## config.mk

```make
export PLATFORM = ihp-sg13g2
export DESIGN_NAME = core_pipe_stage
export DESIGN_NICKNAME = d
export VERILOG_FILES = /design/src/rtl/core_pipe_stage_pkg.sv /design/src/rtl/core_pipe_skid.sv /design/src/rtl/core_pipe_stage.sv
export SDC_FILE = /design/constraint.sdc
export NUM_CORES = 1
export LEC_CHECK = 0
export BUFFER_PORTS_ARGS = -buffer_cell sg13g2_buf_2
export CAP_MARGIN = 20
export CORE_MARGIN = 25
export CORE_UTILIZATION = 45
export DETAILED_ROUTE_END_ITERATION = 12
export PLACE_DENSITY = 0.68
export SLEW_MARGIN = 0
export SYNTH_ARGS = -nofsm -noshare
export SYNTH_HDL_FRONTEND = slang
export SYNTH_HIERARCHICAL = 1
export SYNTH_SLANG_ARGS = --single-unit
export TNS_END_PERCENT = 50
```

## constraint.sdc

```tcl
create_clock -name clk -period 4.1 [get_ports clk]
set_clock_uncertainty 0.2 [all_clocks]
set_input_delay 0.615 -clock clk [delete_from_list [all_inputs] [get_ports clk]]
set_output_delay 0.615 -clock clk [all_outputs]
set_load 0.02 [all_outputs]
```

## src/rtl/core_pipe_stage_pkg.sv

```systemverilog
// Shared pipeline-stage definitions: hold levels, reset constants and stage occupancy states.
// Holds the hold-level encodings driven by core_ctrl, the NOP instruction and CPU reset
// address used for bubbles, and the EMPTY/FULL1/FULL2 occupancy encoding.
package core_pipe_stage_pkg;

   // Hold-level bus from core_ctrl; higher values freeze more of the pipeline
   localparam int unsigned HoldFlagW = 3;

   localparam logic [HoldFlagW-1:0] HoldNone = 3'd0;
   localparam logic [HoldFlagW-1:0] HoldPc   = 3'd1;
   localparam logic [HoldFlagW-1:0] HoldIf   = 3'd2;
   localparam logic [HoldFlagW-1:0] HoldId   = 3'd3;
   localparam logic [HoldFlagW-1:0] HoldEx   = 3'd4;
   localparam logic [HoldFlagW-1:0] HoldMem  = 3'd5;
   localparam logic [HoldFlagW-1:0] HoldWb   = 3'd6;

   // addi x0, x0, 0
   localparam logic [31:0] InstNop       = 32'h0000_0013;
   localparam logic [31:0] CpuRstAddress = 32'h0000_0000;

   localparam int unsigned PipeStateW = 2;

   typedef enum logic [PipeStateW-1:0] {
      StEmpty = 2'd0,
      StFull1 = 2'd1,
      StFull2 = 2'd2
   } pipe_state_e;

endpackage

```

## src/rtl/core_pipe_skid.sv

```systemverilog
// Two-entry storage for a pipeline stage.
// MAIN feeds the stage outputs; SKID catches a word accepted while MAIN is occupied.
// Ports:
//   clk            clock, rising edge
//   rst            asynchronous reset, active-low
//   load_main      write MAIN this cycle
//   main_from_skid source for MAIN: 1 = SKID entry, 0 = din
//   load_skid      write SKID from din this cycle
//   din            incoming word
//   main_data      MAIN entry contents
//   skid_data      SKID entry contents
module core_pipe_skid #(
   parameter int unsigned      WIDTH   = 64,
   parameter logic [WIDTH-1:0] RST_VAL = '0
) (
   input  logic             clk,
   input  logic             rst,
   input  logic             load_main,
   input  logic             main_from_skid,
   input  logic             load_skid,
   input  logic [WIDTH-1:0] din,
   output logic [WIDTH-1:0] main_data,
   output logic [WIDTH-1:0] skid_data
);

   logic [WIDTH-1:0] main_d, main_q;
   logic [WIDTH-1:0] skid_d, skid_q;

   always_comb begin
      main_d = main_q;
      skid_d = skid_q;
      if (load_main) begin
         main_d = main_from_skid ? skid_q : din;
      end
      if (load_skid) begin
         skid_d = din;
      end
   end

   always_ff @(posedge clk or negedge rst) begin
      if (!rst) begin
         main_q <= RST_VAL;
         skid_q <= RST_VAL;
      end else begin
         main_q <= main_d;
         skid_q <= skid_d;
      end
   end

   assign main_data = main_q;
   assign skid_data = skid_q;

endmodule

```

## src/rtl/core_pipe_stage.sv

```systemverilog
// Parametrised pipeline stage register carrying {addr, inst} between two core stages.
// Valid/ready handshake on both sides, 2-entry skid buffer, flush-to-NOP and a hold level.
// Optional feature macro: CORE_PIPE_PERF_EN adds saturating stall_cnt/bubble_cnt outputs.
// Ports:
//   clk, rst                    clock (rising) / asynchronous active-low reset
//   hold_flag_in                hold level from core_ctrl; stage freezes when >= HOLD_LEVEL
//   flush_in                    discard all stage contents
//   in_valid/in_ready           producer handshake, in_addr/in_inst payload
//   out_valid/out_ready         consumer handshake, out_addr/out_inst registered payload
//   stall_cnt, bubble_cnt       (CORE_PIPE_PERF_EN only) performance counters
module core_pipe_stage
   import core_pipe_stage_pkg::*;
#(
   parameter int unsigned           ADDR_W     = 32,
   parameter int unsigned           INST_W     = 32,
   parameter logic [HoldFlagW-1:0]  HOLD_LEVEL = HoldIf,
   parameter logic [ADDR_W-1:0]     RST_ADDR   = ADDR_W'(CpuRstAddress),
   parameter logic [INST_W-1:0]     RST_INST   = INST_W'(InstNop)
) (
   input  logic                 clk,
   input  logic                 rst,
   input  logic [HoldFlagW-1:0] hold_flag_in,
   input  logic                 flush_in,
   input  logic                 in_valid,
   output logic                 in_ready,
   input  logic [ADDR_W-1:0]    in_addr,
   input  logic [INST_W-1:0]    in_inst,
   output logic                 out_valid,
   input  logic                 out_ready,
   output logic [ADDR_W-1:0]    out_addr,
   output logic [INST_W-1:0]    out_inst
`ifdef CORE_PIPE_PERF_EN
   ,
   output logic [31:0]          stall_cnt,
   output logic [31:0]          bubble_cnt
`endif
);

   localparam int unsigned Width = ADDR_W + INST_W;

   pipe_state_e state_q, state_d;

   logic             hold;
   logic             accept;
   logic             pop;
   logic             load_main;
   logic             main_from_skid;
   logic             load_skid;
   logic [Width-1:0] main_data;
   logic [Width-1:0] skid_data;

   assign hold = (hold_flag_in >= HOLD_LEVEL);

   // Both handshake outputs depend only on registered occupancy and the hold level
   assign in_ready  = (state_q != StFull2) && !hold;
   assign out_valid = (state_q != StEmpty) && !hold;

   assign accept = in_valid && in_ready;
   assign pop    = out_valid && out_ready;

   always_comb begin
      state_d        = state_q;
      load_main      = 1'b0;
      main_from_skid = 1'b0;
      load_skid      = 1'b0;
      if (flush_in) begin
         // Entries keep stale data; the EMPTY state masks it on the outputs
         state_d = StEmpty;
      end else if (!hold) begin
         unique case (state_q)
            StEmpty: begin
               if (accept) begin
                  state_d   = StFull1;
                  load_main = 1'b1;
               end
            end
            StFull1: begin
               if (accept && pop) begin
                  load_main = 1'b1;
               end else if (accept) begin
                  state_d   = StFull2;
                  load_skid = 1'b1;
               end else if (pop) begin
                  state_d = StEmpty;
               end
            end
            StFull2: begin
               // in_ready is low here, so only a pop can move the state
               if (pop) begin
                  state_d        = StFull1;
                  load_main      = 1'b1;
                  main_from_skid = 1'b1;
               end
            end
            default: state_d = StEmpty;
         endcase
      end
   end

   always_ff @(posedge clk or negedge rst) begin
      if (!rst) begin
         state_q <= StEmpty;
      end else begin
         state_q <= state_d;
      end
   end

   core_pipe_skid #(
      .WIDTH   (Width),
      .RST_VAL ({RST_ADDR, RST_INST})
   ) u_skid (
      .clk            (clk),
      .rst            (rst),
      .load_main      (load_main),
      .main_from_skid (main_from_skid),
      .load_skid      (load_skid),
      .din            ({in_addr, in_inst}),
      .main_data      (main_data),
      .skid_data      (skid_data)
   );

   // An empty stage presents a NOP bubble, never stale data
   assign {out_addr, out_inst} = (state_q == StEmpty) ? {RST_ADDR, RST_INST} : main_data;

`ifdef CORE_PIPE_PERF_EN
   logic [31:0] stall_cnt_q;
   logic [31:0] bubble_cnt_q;

   always_ff @(posedge clk or negedge rst) begin
      if (!rst) begin
         stall_cnt_q  <= '0;
         bubble_cnt_q <= '0;
      end else begin
         if (in_valid && !in_ready && (stall_cnt_q != 32'hFFFF_FFFF)) begin
            stall_cnt_q <= stall_cnt_q + 32'd1;
         end
         if (!out_valid && !hold && (bubble_cnt_q != 32'hFFFF_FFFF)) begin
            bubble_cnt_q <= bubble_cnt_q + 32'd1;
         end
      end
   end

   assign stall_cnt  = stall_cnt_q;
   assign bubble_cnt = bubble_cnt_q;
`endif

endmodule

```

==> results.py, run 1 <==
metrics = {
    "final_layout": {
        "syn_to_final_growth_pct": 20.3,
        "fin_nets": 882,
        "drive_gt1_share_pct": 24.1,
        "n_antenna_cell": 0,
        "final_core_util_pct": 54.8,
        "fillCellCount": 1355,
    },
    "status": {
        "violations": "max-fanout violations",
        "status": "finished with violations",
    },
    "setup_path": {
        "crit_type": "flop to output pin",
        "crit_required_ns": 3.28,
        "rr_endpoint": "u_skid/skid_data[42]",
        "max_stage_delay_ns": 0.22,
        "crit_path_end_kind": "output pin",
        "reg2regPathDepth": 7,
        "critPathMostFrequentCell": "buf_1",
        "crit_arrival_ns": 1.57,
        "start_kind": "flop",
        "crit_fanout": 8,
        "reg2reg_from": "state_q[1]",
        "critPathSlowestCell": "dfrbpq_1",
        "startpoint": "state_q[0]",
        "rrSetupSlack_ns": 1.96,
        "crit_buf_inv": 4,
        "worstPathCellList": "nor2_2 -> buf_1 -> buf_1 -> buf_1 -> nor2b_1 -> buf_2",
        "critical-path-top-delay-family": "buffers and inverters",
    },
    "routing": {
        "routed_wl_um": 22800,
        "wl_per_cell_um": 28.2,
        "viasPerCell": 5.96,
        "drc": 0,
        "dr_wl_metal4_um": 151,
        "ant_nets": 0,
        "wl_metal2_um": 12200,
        "drt_iter0_drc": 228,
        "drtPass1Iterations": 4,
        "metal3_wirelength_um": 10500,
        "vias": 4828,
    },
    "floorplan": {
        "row_count": 42,
        "core_area_mm2": 0.0254,
        "dieWidth_um": 210,
        "die_area_mm2": 0.0442,
        "tap_cells": 0,
        "ios": 138,
        "start_util_pct": 45.6,
        "fp.dieH_um": 210,
    },
    "sta": {
        "timing.hold.ws_ns": 0.0935,
        "setup_tns_ns": 0,
        "max_slew_margin_pct": 80.6,
        "max_freq_mhz": 420,
        "slew_viol_final": 0,
        "rsz0062_at_grt": "no",
        "worstMarginPinSlew_ns": 0.487,
        "fin_crit_sh_pct": 58.1,
        "setup_viol": 0,
        "finalCriticalPeriod_ns": 2.38,
        "hold_violations": 0,
        "drv_fanout": 1,
    },
    "global_route": {
        "grt_pass1_vias": 5144,
        "antenna_found_initial": 0,
        "grt_pass1_wl_um": 35300,
        "grt_max_degree": 17,
        "grt_overflow": 0,
        "grt_usage_pct": 6.96,
    },
    "synthesis": {
        "yosys_warnings": 4,
        "syn_nets": 658,
        "synthCells": 586,
        "avgSynthCellArea_um2": 19.7,
        "syn-cell-area_mm2": 0.0116,
    },
    "power_and_ir_drop": {
        "p_per_area_mw_per_mm2": 285,
        "vdd_ir_drop_max_uv": 3500,
        "p_leak_nw": 823,
        "power.total_mw": 3.97,
    },
    "clock_tree": {
        "cts_hold_buf": 0,
        "cts.repair.resized": 0,
        "post-cts-setup-buffers": 0,
        "clock_latency_ns": 0.37,
        "cts_tree": "built",
        "clock-sinks": 130,
        "ctsLongestPathBuffers": 3,
        "cts_max_level": 5,
        "clk_pin_slew_ns": 0.02,
        "root_buffer": "buf_8",
        "cts_buffers": 49,
    },
    "hold_path": {
        "hold_end": "u_skid/main_data[29]",
        "hold_start": "u_skid/main_data[29]",
        "hp-class": "flop to flop",
        "hold_depth": 2,
    },
    "placed_design": {
        "place_congestion": 0.547,
        "port_buffers": 136,
        "hpwl_um": 17700,
    },
    "run": {
        "drv_cap": 0,
    },
}
tightest hold or removal path, cell delays in order, from the launching register on:
cell and delay [ns]:
dfrbpq_1 0.17, nor2_1 0.06, a21oi_1 0.03
power breakdown:
group	total [mW]	internal [mW]	switching (mW)
Clock	1.62	1.16	0.464
Sequential	2.03	1.96	0.0673
Combinational	0.317	0.174	0.143
cell type report:
type | count | area [um2] | area share [%]
Timing Repair Buffer | 217 | 1820 | 13.1
Sequential cell | 130 | 6370 | 45.8
Inverter | 5 | 27.2 | 0.196
Clock inverter | 2 | 10.9 | 0.0782
Clock buffer | 49 | 1500 | 10.8
Multi-Input combinational cell | 407 | 4180 | 30.0
layout by cell type (no fill, tap or decap):
master and count:
o21ai_1 4, inv_1 7, a22oi_1 1, nor2_1 69, nand3_1 1, nor3_1 3
mux2_1 57, buf_1 80, a21oi_1 126, nor2_2 1, a221oi_1 1, nand2b_1 1
xnor2_1 1, dfrbpq_1 130, buf_2 137, buf_16 16, or2_1 4, buf_8 33
nand2_1 5, nor2b_1 124, nand4_1 1, mux2_2 8
routing by layer:
metal   track usage [%]  share of wire, %  vias up
Metal5                0                 0        -
Metal4                0              0.66        0
Metal3             11.4                46       41
Metal2             17.1                53     2265
Metal1                -                 -     2522
flip-flops by register name (all words and copies together) (netlist names):
name / cells
u_skid/main_data: 64
u_skid/skid_data: 64
state_q: 2
worst max-delay path by stage:
stage	to	cells past startpoint
after global routing	out_addr[5]	6
final	out_addr[12]	6
after detailed placement	u_skid/skid_data[44]	8
after floorplan	u_skid/main_data[0]	7
after CTS	out_addr[8]	6
after global placement	u_skid/skid_data[42]	8
through the flow:
step	instances	area [um2]	worst slack (ns)
final	810	13900	1.72
after global routing	810	13900	1.52
after CTS	810	13900	1.67
after detailed placement	759	12400	1.49
after global placement	759	12400	1.52
after floorplan	586	11600	2.28
Note: power is estimated with default switching activity, not from simulation.
==> run 2, diff against run 1 <==
- clock period: 4.1 -> 2.5 ns (I/O delays scaled with it)
==> results.py, run 2 (synthesis results as in run 1) <==
metrics = {
    "placed_design": {
        "place_inst": 775,
        "port_buffers": 136,
        "place_congestion": 0.547,
        "place_ws_ns": 0.405,
        "hpwl_um": 17700,
    },
    "hold_path": {
        "hold_start": "in_addr[26]",
        "hp-class": "primary input to flop",
        "hold_end": "u_skid/skid_data[58]",
        "hold_depth": 2,
    },
    "floorplan": {
        "tap_cells": 0,
        "fp.dieH_um": 210,
        "start_util_pct": 45.6,
        "core_area_mm2": 0.0254,
        "ios": 138,
        "row_count": 42,
        "dieWidth_um": 210,
        "die_area_mm2": 0.0442,
    },
    "setup_path": {
        "crit_type": "flop to output pin",
        "crit_arrival_ns": 1.39,
        "rr_endpoint": "u_skid/main_data[40]",
        "critPathMostFrequentCell": "buf_1",
        "worstPathCellList": "nor2_2 -> buf_1 -> buf_1 -> nor2b_1 -> buf_2",
        "start_kind": "flop",
        "crit_required_ns": 1.92,
        "crit_path_end_kind": "output pin",
        "max_stage_delay_ns": 0.23,
        "reg2regPathDepth": 8,
        "reg2reg_from": "state_q[1]",
        "rrSetupSlack_ns": 0.61,
        "startpoint": "state_q[1]",
        "crit_fanout": 8,
        "critPathSlowestCell": "dfrbpq_1",
    },
    "global_route": {
        "antenna_found_initial": 0,
        "grt_pass1_vias": 5317,
        "grt_overflow": 0,
        "grt_pass1_wl_um": 36400,
        "grt_usage_pct": 7.10,
        "grt_max_degree": 17,
    },
    "sta": {
        "slew_viol_final": 0,
        "worstMarginPinSlew_ns": 0.603,
        "max_freq_mhz": 508,
        "drv_fanout": 1,
        "setup_viol": 0,
        "finalCriticalPeriod_ns": 1.97,
        "timing.hold.ws_ns": 0.0126,
        "layout_setup_ws_ns": 0.531,
        "hold_violations": 0,
        "setup_tns_ns": 0,
        "max_slew_margin_pct": 75.9,
        "fin_crit_sh_pct": 78.7,
        "rsz0062_at_grt": "no",
    },
    "power_and_ir_drop": {
        "p_per_area_mw_per_mm2": 440,
        "comb_power_share_pct": 8.7,
        "switching_share_pct": 16.9,
        "p_sw_mw": 1.11,
        "power_frac_clock_pct": 40.5,
        "p_int_mw": 5.44,
        "pwr-share-seq_pct": 50.8,
        "vdd_ir_drop_max_uv": 7710,
        "p_leak_nw": 787,
    },
    "status": {
        "status": "finished with violations",
        "violations": "max-fanout violations",
    },
    "clock_tree": {
        "clock_latency_ns": 0.37,
        "ctsLongestPathBuffers": 3,
        "clock-sinks": 130,
        "cts_tree": "built",
        "clk_pin_slew_ns": 0.02,
        "cts_buffers": 49,
        "root_buffer": "buf_8",
        "cts_max_level": 5,
    },
    "final_layout": {
        "drive_gt1_share_pct": 24.5,
        "regArea_mm2": 0.00637,
        "syn_to_final_growth_pct": 28.8,
        "fillCellCount": 1283,
        "fin_nets": 945,
        "layout_commonest_cell": "buf_2",
        "multi_input_area_mm2": 0.00418,
        "final_core_util_pct": 58.7,
        "n_antenna_cell": 0,
        "layout_common_cells": "151 x buf_2, 130 x dfrbpq_1, 126 x a21oi_1, 124 x nor2b_1, 77 x buf_1",
        "finalNonFillerCells": 873,
    },
    "routing": {
        "drc": 0,
        "drtPass1Iterations": 4,
        "vias": 4910,
        "wl_per_cell_um": 26.8,
        "routed_wl_um": 23400,
        "viasPerCell": 5.62,
        "drt_iter0_drc": 281,
        "ant_nets": 0,
    },
    "run": {
        "drv_cap": 0,
    },
}
[run 2: changes by cell type in the layout (fill, tap and decap cells not counted)]
cell	delta
buf_4	+2
buf_2	+14
buf_8	+3
buf_1	-3
dlygate4sd3_1	+47
[run 2: repair_timing]
item | CTS | global route
resized for setup | 0 | 0
hold endpoints to repair | 42 | 6
setup buffers | 0 | 0
endpoints found under the setup margin | 0 | 0
hold buffers | 41 | 6
[run 2: worst max-delay path by stage]
stage / to / slack [ns] / depth (start not counted)
final: out_inst[17] / 0.53 / 5
after global routing: out_inst[23] / 0.38 / 5
after CTS: out_inst[22] / 0.47 / 5
after detailed placement: u_skid/main_data[40] / 0.41 / 8
after global placement: u_skid/main_data[40] / 0.43 / 8
after floorplan: u_skid/main_data[0] / 0.92 / 7
[run 2: cell type report]
type / instances / area share (%)
flip-flops and latches: 130 / 42.8
multi-input cells: 407 / 28.1
repair buffers: 280 / 18.8
clock buffers: 49 / 10.1
clock inverters: 2 / 0.0731
inverters: 5 / 0.183
[run 2: critical path, delay by kind of cell, from the launching register on]
kind	cells	cell delay [ns]
buffers and inverters	3	0.52
and+or+nand+nor	2	0.27
DFF	1	0.23
[run 2: routing by layer]
metal	wire, um	global-route usage (%)	vias to the layer above
Metal2	12800	17.6	2227
Metal4	117	0	0
Metal1	-	-	2645
Metal3	10500	11.5	38
Metal5	0	0	-
[run 2: power groups by stage]
stage                     Sequential, mW  Combinational (mW)  Clock [mW]
after floorplan                     3.31               0.354           0
after global placement              3.34               0.504           0
after detailed placement            3.35               0.523           0
after CTS                           3.33               0.564        2.68
after global routing                3.35               0.624        2.80
final                               3.33               0.567        2.66
[run 2: metrics by stage]
stage / power (mW) / area, um2
floorplan: 3.66 / 11600
global placement: 3.84 / 12600
detailed placement: 3.87 / 12600
CTS: 6.58 / 14800
global route: 6.77 / 14900
finish: 6.55 / 14900
==> run 3, diff against run 2 <==
- clock period: 2.5 -> 1.9 ns (I/O delays scaled with it)
==> results.py, run 3 (synthesis results as in run 1) <==
metrics = {
    "placed_design": {
        "place_congestion": 0.561,
        "hpwl_um": 17900,
        "port_buffers": 136,
        "place_inst": 774,
        "place_ws_ns": 0.155,
    },
    "final_layout": {
        "syn_to_final_growth_pct": 32.1,
        "n_antenna_cell": 0,
        "finalNonFillerCells": 897,
        "fillCellCount": 1249,
        "final_core_util_pct": 60.2,
        "layout_common_cells": "153 x buf_2, 130 x dfrbpq_1, 126 x a21oi_1, 124 x nor2b_1, 75 x buf_1",
        "fin_nets": 969,
        "regArea_mm2": 0.00637,
        "multi_input_area_mm2": 0.00418,
        "drive_gt1_share_pct": 24.3,
        "layout_commonest_cell": "buf_2",
    },
    "sta": {
        "rsz0062_at_grt": "no",
        "slew_viol_final": 0,
        "drv_fanout": 1,
        "hold_violations": 0,
        "layout_setup_ws_ns": 0.147,
        "fin_crit_sh_pct": 92.3,
        "setup_viol": 0,
        "setup_tns_ns": 0,
        "finalCriticalPeriod_ns": 1.75,
        "max_freq_mhz": 570,
        "timing.hold.ws_ns": 0.0921,
        "max_slew_margin_pct": 89.9,
        "worstMarginPinSlew_ns": 0.254,
    },
    "clock_tree": {
        "clock_latency_ns": 0.37,
        "cts_buffers": 49,
        "ctsLongestPathBuffers": 3,
        "cts_tree": "built",
        "clock-sinks": 130,
        "root_buffer": "buf_8",
        "cts_max_level": 5,
        "clk_pin_slew_ns": 0.02,
        "cts.repair.resized": 0,
    },
    "setup_path": {
        "max_stage_delay_ns": 0.40,
        "crit_buf_inv": 4,
        "worstPathCellList": "dlygate4sd3_1 -> buf_2 -> nor2_1 -> dlygate4sd3_1 -> nand2_1 -> a221oi_1 -> dlygate4sd3_1",
        "crit_cells": 7,
        "start_kind": "primary input",
        "crit_fanout": 2,
        "crit_required_ns": 1.95,
        "reg2regPathDepth": 9,
        "critPathMostFrequentCell": "dlygate4sd3_1",
        "crit_arrival_ns": 1.80,
        "critical-path-top-delay-family": "buffers and inverters",
        "crit_path_end_kind": "flop",
        "crit_type": "primary input to flop",
        "critPathSlowestCell": "dlygate4sd3_1",
    },
    "hold_path": {
        "hp-class": "primary input to async pin",
    },
    "routing": {
        "viasPerCell": 5.68,
        "drc": 0,
        "drtPass1Iterations": 4,
        "routed_wl_um": 24100,
        "vias": 5094,
        "drt_iter0_drc": 259,
        "wl_per_cell_um": 26.9,
        "ant_nets": 0,
    },
    "floorplan": {
        "fp.dieH_um": 210,
        "ios": 138,
        "die_area_mm2": 0.0442,
        "tap_cells": 0,
        "row_count": 42,
        "core_area_mm2": 0.0254,
        "dieWidth_um": 210,
        "start_util_pct": 45.6,
    },
    "global_route": {
        "grt_max_degree": 17,
        "antenna_found_initial": 0,
        "grt_usage_pct": 7.41,
        "grt_overflow": 0,
        "grt_pass1_wl_um": 38000,
        "grt_pass1_vias": 5520,
    },
    "power_and_ir_drop": {
        "p_leak_nw": 777,
        "p_per_area_mw_per_mm2": 567,
        "vdd_ir_drop_max_uv": 12400,
    },
    "status": {
        "violations": "max-fanout violations",
        "status": "finished with violations",
    },
    "run": {
        "drv_cap": 0,
    },
}
run 3: cell type report:
type	instances	share of cell area, %
Multi-Input combinational cell	407	27.4
Clock inverter	2	0.0713
Clock buffer	49	9.85
Timing Repair Buffer	304	20.9
Inverter	5	0.178
Sequential cell	130	41.7
run 3: stage by stage:
stage | instance area, um2 | power, mW
floorplan | 11600 | 4.82
global placement | 12600 | 5.06
detailed placement | 12600 | 5.10
CTS | 15300 | 8.71
global route | 15300 | 8.96
finish | 15300 | 8.67
run 3: final timing paths:
kind / endpoint / startpoint / slack, ns
min in group clk: u_skid/main_data[2] / u_skid/main_data[2] / 0.09
worst max-delay path: state_q[0] / hold_flag_in[2] / 0.15
worst max register to register: u_skid/main_data[7] / state_q[1] / 0.24
worst min register to register: u_skid/main_data[2] / u_skid/main_data[2] / 0.09
max in group asynchronous: u_skid/skid_data[4] / rst / 0.99
worst min-delay path: u_skid/skid_data[26] / rst / 0.09
run 3: power by group:
group          switching, mW  internal (mW)  total (mW)
logic                  0.323          0.459       0.783
clock network           1.01           2.49        3.51
registers              0.145           4.23        4.38
total                   1.48           7.19        8.67
run 3: what timing repair did:
item | in CTS | in global routing
endpoints found under the hold margin | 129 | 0
setup buffers | 0 | 3
endpoints found under the setup margin | 0 | 17
hold buffers | 69 | 0
run 3: layer usage:
metal | vias to the layer above | track usage, % | routed length [um]
Metal1 | 2694 | - | -
Metal4 | 2 | 0.138 | 377
Metal3 | 68 | 11.8 | 10600
Metal2 | 2330 | 18.5 | 13200
Metal5 | - | 0 | 10
